## src/rtl/therm_pkg.sv

```systemverilog
// therm_pkg: shared limits, helpers and stage type for the thermometer encoders.
package therm_pkg;
    localparam int IN_W_MIN = 4;
    localparam int IN_W_MAX = 256;

    typedef struct packed {
        logic                valid;
        logic [IN_W_MAX-1:0] data;
        logic                bubble;
    } therm_stage_t;

    function automatic logic maj3(input logic a, input logic b, input logic c);
        return (a & b) | (a & c) | (b & c);
    endfunction

    // Contiguous ones from bit 0: adding one carries through them and clears every set bit.
    function automatic logic therm_legal(input logic [IN_W_MAX-1:0] vec);
        return (vec & (vec + IN_W_MAX'(1))) == '0;
    endfunction
endpackage

```

## src/rtl/therm_prio_enc.sv

```systemverilog
// therm_prio_enc: combinational highest-set-bit encoder with an all-zero flag.
module therm_prio_enc #(
    parameter int IN_W  = 32,
    parameter int OUT_W = $clog2(IN_W)
) (
    input  logic [IN_W-1:0]  vec,
    output logic [OUT_W-1:0] bin,
    output logic             zero
);
    always_comb begin
        bin = '0;
        for (int i = 0; i < IN_W; i++)
            if (vec[i]) bin = OUT_W'(i);
        zero = ~|vec;
    end
endmodule

```

## src/rtl/therm_to_bin_pipe.sv

```systemverilog
// therm_to_bin_pipe: pipelined thermometer-to-binary encoder with valid/ready and global stall.
// THERM_BUBBLE_FIX_EN adds the majority-correction stage, out_bubble and the saturating err_cnt.
module therm_to_bin_pipe
    import therm_pkg::*;
#(
    parameter int IN_W      = 32,
    parameter int OUT_W     = $clog2(IN_W),
    parameter int ERR_CNT_W = 16
) (
    input  logic                 clk,
    input  logic                 rst_n,
    input  logic                 in_valid,
    output logic                 in_ready,
    input  logic [IN_W-1:0]      in_therm,
    output logic                 out_valid,
    input  logic                 out_ready,
    output logic [OUT_W-1:0]     out_bin,
    output logic                 out_zero,
    output logic                 out_bubble,
    output logic [ERR_CNT_W-1:0] err_cnt,
    input  logic                 err_clr
);
    if ((IN_W & (IN_W - 1)) != 0 || IN_W < IN_W_MIN || IN_W > IN_W_MAX) begin : g_bad_w
        $fatal(1, "therm_to_bin_pipe: IN_W=%0d must be a power of two in [%0d,%0d]", IN_W, IN_W_MIN, IN_W_MAX);
    end

    logic             stall;
    logic             c_valid_q, c_valid_d;
    logic [IN_W-1:0]  c_data_q, c_data_d;
    logic             o_valid_q, o_valid_d;
    logic [OUT_W-1:0] o_bin_q, o_bin_d;
    logic             o_zero_q, o_zero_d;
    logic             o_bubble_q, o_bubble_d;
    logic [IN_W-1:0]  enc_in;
    logic             enc_valid;
    logic             enc_bubble;
    logic [OUT_W-1:0] enc_bin;
    logic             enc_zero;

    assign stall     = o_valid_q && !out_ready;
    assign in_ready  = !stall;
    assign out_valid = o_valid_q;
    assign out_bin   = o_bin_q;
    assign out_zero  = o_zero_q;

    therm_prio_enc #(.IN_W(IN_W), .OUT_W(OUT_W)) u_enc (
        .vec  (enc_in),
        .bin  (enc_bin),
        .zero (enc_zero)
    );

    always_comb begin
        c_valid_d  = stall ? c_valid_q : in_valid;
        c_data_d   = (in_valid && !stall) ? in_therm : c_data_q;
        o_valid_d  = stall ? o_valid_q : enc_valid;
        o_bin_d    = (enc_valid && !stall) ? enc_bin : o_bin_q;
        o_zero_d   = (enc_valid && !stall) ? enc_zero : o_zero_q;
        o_bubble_d = (enc_valid && !stall) ? enc_bubble : o_bubble_q;
    end

    always_ff @(posedge clk or negedge rst_n) begin
        if (!rst_n) begin
            c_valid_q  <= 1'b0;
            c_data_q   <= '0;
            o_valid_q  <= 1'b0;
            o_bin_q    <= '0;
            o_zero_q   <= 1'b0;
            o_bubble_q <= 1'b0;
        end else begin
            c_valid_q  <= c_valid_d;
            c_data_q   <= c_data_d;
            o_valid_q  <= o_valid_d;
            o_bin_q    <= o_bin_d;
            o_zero_q   <= o_zero_d;
            o_bubble_q <= o_bubble_d;
        end
    end

`ifdef THERM_BUBBLE_FIX_EN
    logic                 b_valid_q, b_valid_d;
    logic [IN_W-1:0]      b_data_q, b_data_d;
    logic                 b_bubble_q, b_bubble_d;
    logic [IN_W+1:0]      raw_ext;
    logic [IN_W-1:0]      corr;
    logic [IN_W_MAX-1:0]  corr_ext;
    logic                 err_inc;
    logic [ERR_CNT_W-1:0] err_q, err_d;

    assign enc_in     = b_data_q;
    assign enc_valid  = b_valid_q;
    assign enc_bubble = b_bubble_q;
    assign out_bubble = o_bubble_q;
    assign err_cnt    = err_q;

    // Pad below with a 1 and above with a 0 so the end bits vote like a legal code.
    always_comb begin
        raw_ext = {1'b0, c_data_q, 1'b1};
        corr = '0;
        for (int i = 0; i < IN_W; i++)
            corr[i] = maj3(raw_ext[i], raw_ext[i+1], raw_ext[i+2]);
        corr_ext = '0;
        corr_ext[IN_W-1:0] = corr;
        b_valid_d  = stall ? b_valid_q : c_valid_q;
        b_data_d   = (c_valid_q && !stall) ? corr : b_data_q;
        b_bubble_d = (c_valid_q && !stall) ? ((corr != c_data_q) || !therm_legal(corr_ext)) : b_bubble_q;
        err_inc    = o_valid_q && out_ready && o_bubble_q;
        err_d      = err_clr ? '0 : (err_inc && !(&err_q)) ? err_q + 1'b1 : err_q;
    end

    always_ff @(posedge clk or negedge rst_n) begin
        if (!rst_n) begin
            b_valid_q  <= 1'b0;
            b_data_q   <= '0;
            b_bubble_q <= 1'b0;
            err_q      <= '0;
        end else begin
            b_valid_q  <= b_valid_d;
            b_data_q   <= b_data_d;
            b_bubble_q <= b_bubble_d;
            err_q      <= err_d;
        end
    end
`else
    logic unused_err_clr;

    assign unused_err_clr = err_clr;
    assign enc_in         = c_data_q;
    assign enc_valid      = c_valid_q;
    assign enc_bubble     = 1'b0;
    assign out_bubble     = 1'b0;
    assign err_cnt        = '0;
`endif
endmodule

```

## config.mk

```make
export PLATFORM = ihp-sg13g2
export DESIGN_NAME = therm_to_bin_pipe
export DESIGN_NICKNAME = d
export VERILOG_FILES = /design/src/rtl/therm_pkg.sv /design/src/rtl/therm_prio_enc.sv /design/src/rtl/therm_to_bin_pipe.sv
export SDC_FILE = /design/constraint.sdc
export NUM_CORES = 1
export LEC_CHECK = 0
export BUFFER_PORTS_ARGS = -buffer_cell sg13g2_buf_2
export CELL_PAD_IN_SITES_DETAIL_PLACEMENT = 1
export CELL_PAD_IN_SITES_GLOBAL_PLACEMENT = 1
export CORE_ASPECT_RATIO = 1.75
export CORE_UTILIZATION = 42
export DETAILED_ROUTE_END_ITERATION = 10
export HOLD_SLACK_MARGIN = 0.1
export PLACE_DENSITY_LB_ADDON = 0.1
export SYNTH_ARGS = -nofsm -noshare
export SYNTH_HDL_FRONTEND = slang
export SYNTH_HIERARCHICAL = 1
export SYNTH_SLANG_ARGS = --single-unit
```

## constraint.sdc

```tcl
create_clock -name clk -period 1.2 [get_ports clk]
set_input_delay 0.18 -clock clk [delete_from_list [all_inputs] [get_ports clk]]
set_output_delay 0.18 -clock clk [all_outputs]
set_load 0.05 [all_outputs]
```

# ---- Word-level counts from Yosys, hierarchy flattened
# Index checks and enable logic that the tools add are counted.
dict set report word_totals {
  regBits 40
  out_inout_bits 25
  word_cells 43
  inputBits 37
}
dict set report classes {
  n_reduce_logical 7
  n_mux 31
}
# operator count
set ops {}
lappend ops {{5-bit two-way mux} 16}
lappend ops {{4-bit two-way mux} 8}
lappend ops {{32-bit OR reduction} 1}
lappend ops {{3-bit two-way mux} 4}
lappend ops {{2-bit two-way mux} 2}
lappend ops {{1-bit logical AND} 3}
lappend ops {{1-bit zero test} 3}
lappend ops {{1-bit two-way mux} 1}

# ---- Longest topological paths before layout
dict set report depth {
  depth_word 31
  mapped_depth 6
  mapped_depth_nobuf 6
}

# ---- By module
# Netlist, hierarchy kept.
# mod n_inst area_each_um2 cells_per_inst seq_area_each_um2
set by_module_without_submodules {}
lappend by_module_without_submodules {therm_to_bin_pipe 1 2913.9 105 1959.6}
lappend by_module_without_submodules {therm_prio_enc 1 642.3 68 0.0}

# ---- Least setup slack after synthesis
# OpenSTA, ideal clock, no wires.
dict set report synth_timing {
  kind {register to register}
  start {register o_valid_q, in the netlist out_valid}
  end {register c_data_q[16]}
  period_less_slack_ps 1153
  arrival_ps 1031
  n_path_buf 1
  required_ps 1078
  setup_slack_ps 47
  stages_incl_launch_ff 5
  setup_ps 122
  path_cell_list {dfrbpq_1 -> nand2b_2 -> nand2_2 -> buf_8 -> mux2_1}
}
dict set report synth_between {
  elab_chain_cells 3
}
# element line
set synth_lines {}
lappend synth_lines {{start, declared} therm_to_bin_pipe.sv:30} ;# logic o_valid_q, o_valid_d;
lappend synth_lines {{start signal, assigned} therm_to_bin_pipe.sv:72} ;# o_valid_q <= o_valid_d;
lappend synth_lines {{1-bit logical AND} therm_to_bin_pipe.sv:40} ;# assign stall = o_valid_q && !out_ready;
lappend synth_lines {{1-bit zero test} --}
lappend synth_lines {{named net in_ready} therm_to_bin_pipe.sv:13} ;# output logic in_ready,
lappend synth_lines {{1-bit logical AND} therm_to_bin_pipe.sv:54} ;# c_data_d = (in_valid && !stall) ? in_therm : c_data_q;
lappend synth_lines {{end signal, assigned} therm_to_bin_pipe.sv:71} ;# c_data_q <= c_data_d;
lappend synth_lines {{end, declared} therm_to_bin_pipe.sv:29} ;# logic [IN_W-1:0] c_data_q, c_data_d;
# The timed path passes the listed nets, and every way through them passes these cells.
# A chain may end at the register's enable or synchronous reset.

# ---- Final worst setup path
dict set report layout_timing {
  start {register c_data_q[11]}
  end {register o_bin_q[2], in the netlist out_bin[2]}
}
dict set report layout_between {
  elab_chain_cells 21
}
# element line
set layout_lines {}
lappend layout_lines {{4-bit two-way mux (5 in a row)} therm_prio_enc.sv:13} ;# if (vec[i]) bin = OUT_W'(i);
lappend layout_lines {{5-bit two-way mux (16 in a row)} therm_prio_enc.sv:13}
lappend layout_lines {{named net enc_bin[2]} therm_to_bin_pipe.sv:37} ;# logic [OUT_W-1:0] enc_bin;
lappend layout_lines {{end signal, assigned} therm_to_bin_pipe.sv:73} ;# o_bin_q <= o_bin_d;
lappend layout_lines {{end, declared} therm_to_bin_pipe.sv:31} ;# logic [OUT_W-1:0] o_bin_q, o_bin_d;
# The timed path passes the listed nets, and every way through them passes these cells.

==> results.cfg <==
[synthesis]
synth.distinct_cells = 26
netlist_area_sq_um = 3560
synth_cells = 173
syn_area_per_cell_sq_um = 20.6
ys_seq_elements = 40
ys_warn_count = 4
ys.flop_type = dfrbpq_1
yosysSeqAreaShare = 0.551

[worst_setup_path]
worstPathArrival_ns = 1.21
critPathMaxStageDelay_ns = 0.27
cp-start-kind = flip-flop
cp_slowest_cell = nor4_1
worstSetupPathType = flip-flop to flip-flop
path_cells = nor4_1 -> inv_1 -> o21ai_1 -> a21oi_1 -> o21ai_1 -> mux2_1
cpMostUsedCell = o21ai_1
cp.required_ns = 1.31
path_max_fanout = 5
endpoint_kind = flip-flop

[power_and_ir_drop]
seqPwrFrac = 0.662
power_density_nw_per_um2 = 791
combPwrFrac = 0.171
intPower_mw = 2.58
leakage_nw = 249
clockPowerShare = 0.166
netSwitchingPower_mw = 0.709
ir_drop_uv = 4720
sw_frac_of_total = 0.215

[placement]
gp_congestion = 0.474
hpwl_um = 5890
place.port_buffers = 43

[sta]
finalCritPeriodShare = 0.915
tightest_slew_ns = 0.270
drv_fanout = 0
relSlewSlack = 0.892
timing.hold.ws_ns = 0.144
setup_tns_ns = 0
finalSetupViolCount = 0
fin_crit_ns = 1.10
max_clock_freq_ghz = 0.910
skew_ns = 0.00480
rsz0062_at_grt = false
drv_slew = 0
hold_viol_final = 0

[floorplan]
initial_core_util = 0.439
die_w_um = 105
design.die.area_sq_um = 16400
core-area_sq_um = 8100
dieHeight_um = 157
taps = 0
placementRows = 31
io_pins = 62

[grt]
grt_first_pass_wirelength_um = 10800
grt_pass1_vias = 1455
grt_util_all_layers = 0.0640
antenna_found_initial = 0
grt_overflow = 0
grt_max_degree = 9

[detailed_routing]
drt-pass1-iter-count = 4
drt-initial-drc-count = 49
vias_per_cell = 5.67
vias = 1349
wirelength_um = 7000
detail-route-antenna-nets = 0
routedWlPerCell_um = 29.4
drc = 0

[cts]
clock_sinks = 40
clk_transition_reported_paths_ns = 0.04
cts_hold_buf = 0
cts_setup_buffers = 0
cts_buffers = 9
cts-root-buf = buf_4
clk_path_buf_depth = 2
cts_max_level = 3
ctsResizeCount = 0
worstSkewPairLatency_ns = 0.23
cts_tree = done

[finish]
antennaDiodeCount = 0
synthToLayoutAreaGrowth_pct = 16.9
postLayoutCoreUtil = 0.513
drive_gt1_frac = 0.269
fin_nets = 277

[run]
maxCapViolations = 0

[worst_hold_path]
min_path_type = input port to flip-flop

[status]
status = finished, final reports clean
[registers in the layout, indices dropped and copies added (netlist names)]
| signal | cells |
|---|---|
| c_data_q | 32 |
| out_bin | 5 |
| c_valid_q | 1 |
| out_valid | 1 |
| out_zero | 1 |
[final cells by class]
cell class	instances	area [sq um]
fillers	533	3940
flip-flops and latches	40	1960
multi-input cells	102	1340
repair buffers	60	550
clock buffers	9	131
tie cells	17	123
inverters	10	54.4
[metrics by stage]
step           worst slack [ns]  instances  power [mW]  cell area [sq um]
3_3_place_gp              0.117        229        2.74               4030
6_report                  0.101        238        3.29               4160
5_1_grt                0.000412        238        3.44               4160
4_1_cts                  0.0972        238        3.32               4160
3_5_place_dp              0.121        229        2.77               4030
2_1_floorplan            0.0471        189        2.57               3670
[critical path, delay by kind of cell (launching register included)]
family	cells	cell delay, ns
compound gates	3	0.30
simple gates	1	0.27
flops	1	0.22
mux	1	0.11
buf+inv	1	0.08
[Yosys cell counts (3+ instances only)]
| cell type | instances | area share |
|---|---|---|
| inv_1 | 10 | 0.015 |
| or2_1 | 3 | 0.0077 |
| nand2b_1 | 4 | 0.010 |
| nand4_1 | 3 | 0.0092 |
| o21ai_1 | 9 | 0.023 |
| buf_8 | 3 | 0.020 |
| nor3_1 | 3 | 0.0077 |
| mux2_1 | 35 | 0.18 |
| mux2_2 | 3 | 0.017 |
| a21oi_1 | 8 | 0.020 |
| nor4_1 | 6 | 0.018 |
| nor2_1 | 11 | 0.022 |
| dfrbpq_1 | 40 | 0.55 |
| buf_1 | 17 | 0.035 |
[path summary, 6_finish.rpt]
| check | startpoint | to | cells past startpoint | slack, ns |
|---|---|---|---|---|
| worst max-delay path | c_data_q[11] | out_bin[2] | 6 | 0.10 |
| worst min-delay path | in_therm[19] | c_data_q[19] | 2 | 0.14 |
| worst max register to register | c_data_q[11] | out_bin[2] | 6 | 0.10 |
| worst min register to register | c_valid_q | out_valid | 2 | 0.31 |
| max in group asynchronous | rst_n | c_data_q[24] | 2 | 0.72 |
| min in group asynchronous | rst_n | c_data_q[12] | 1 | 0.19 |
[logic make-up after synthesis]
logic type,Yosys count,synth area share
compound gates,21,0.0587
flops,40,0.551
mux,38,0.195
simple gates,43,0.123
buf+inv,30,0.0699
other cells,1,0.00204
[power by group through the flow]
| stage | Clock [mW] | Sequential, mW | Combinational (mW) |
|---|---|---|---|
| 3_3_place_gp | 0 | 2.19 | 0.548 |
| 4_1_cts | 0.564 | 2.18 | 0.568 |
| 3_5_place_dp | 0 | 2.20 | 0.565 |
| 5_1_grt | 0.618 | 2.21 | 0.612 |
| 2_1_floorplan | 0 | 2.21 | 0.362 |
| 6_report | 0.547 | 2.18 | 0.563 |
[layout by cell type, fill, tap and decap left out]
master     n
buf_2     45
dfrbpq_1  40
mux2_1    35
tielo     17
buf_1     13
nor2_1    11
inv_1     10
o21ai_1    9
buf_4      9
a21oi_1    8
nor4_1     6
nand2b_1   4
mux2_2     3
nand4_1    3
or2_1      3
nor3_1     3
nand2_2    2
nand2_1    2
buf_8      2
nor4_2     2
a21o_1     2
or3_1      2
a221oi_1   2
nand2b_2   1
or4_1      1
nand3_1    1
nand3b_1   1
and3_1     1
[metal layers]
metal | wire [um] | GRT usage | up-vias
Metal1 | - | - | 744
Metal2 | 4650 | 0.198 | 584
Metal3 | 2290 | 0.0743 | 21
Metal4 | 62 | 0 | 0
Metal5 | 0 | 0 | -
(Power assumes the default switching activity.)
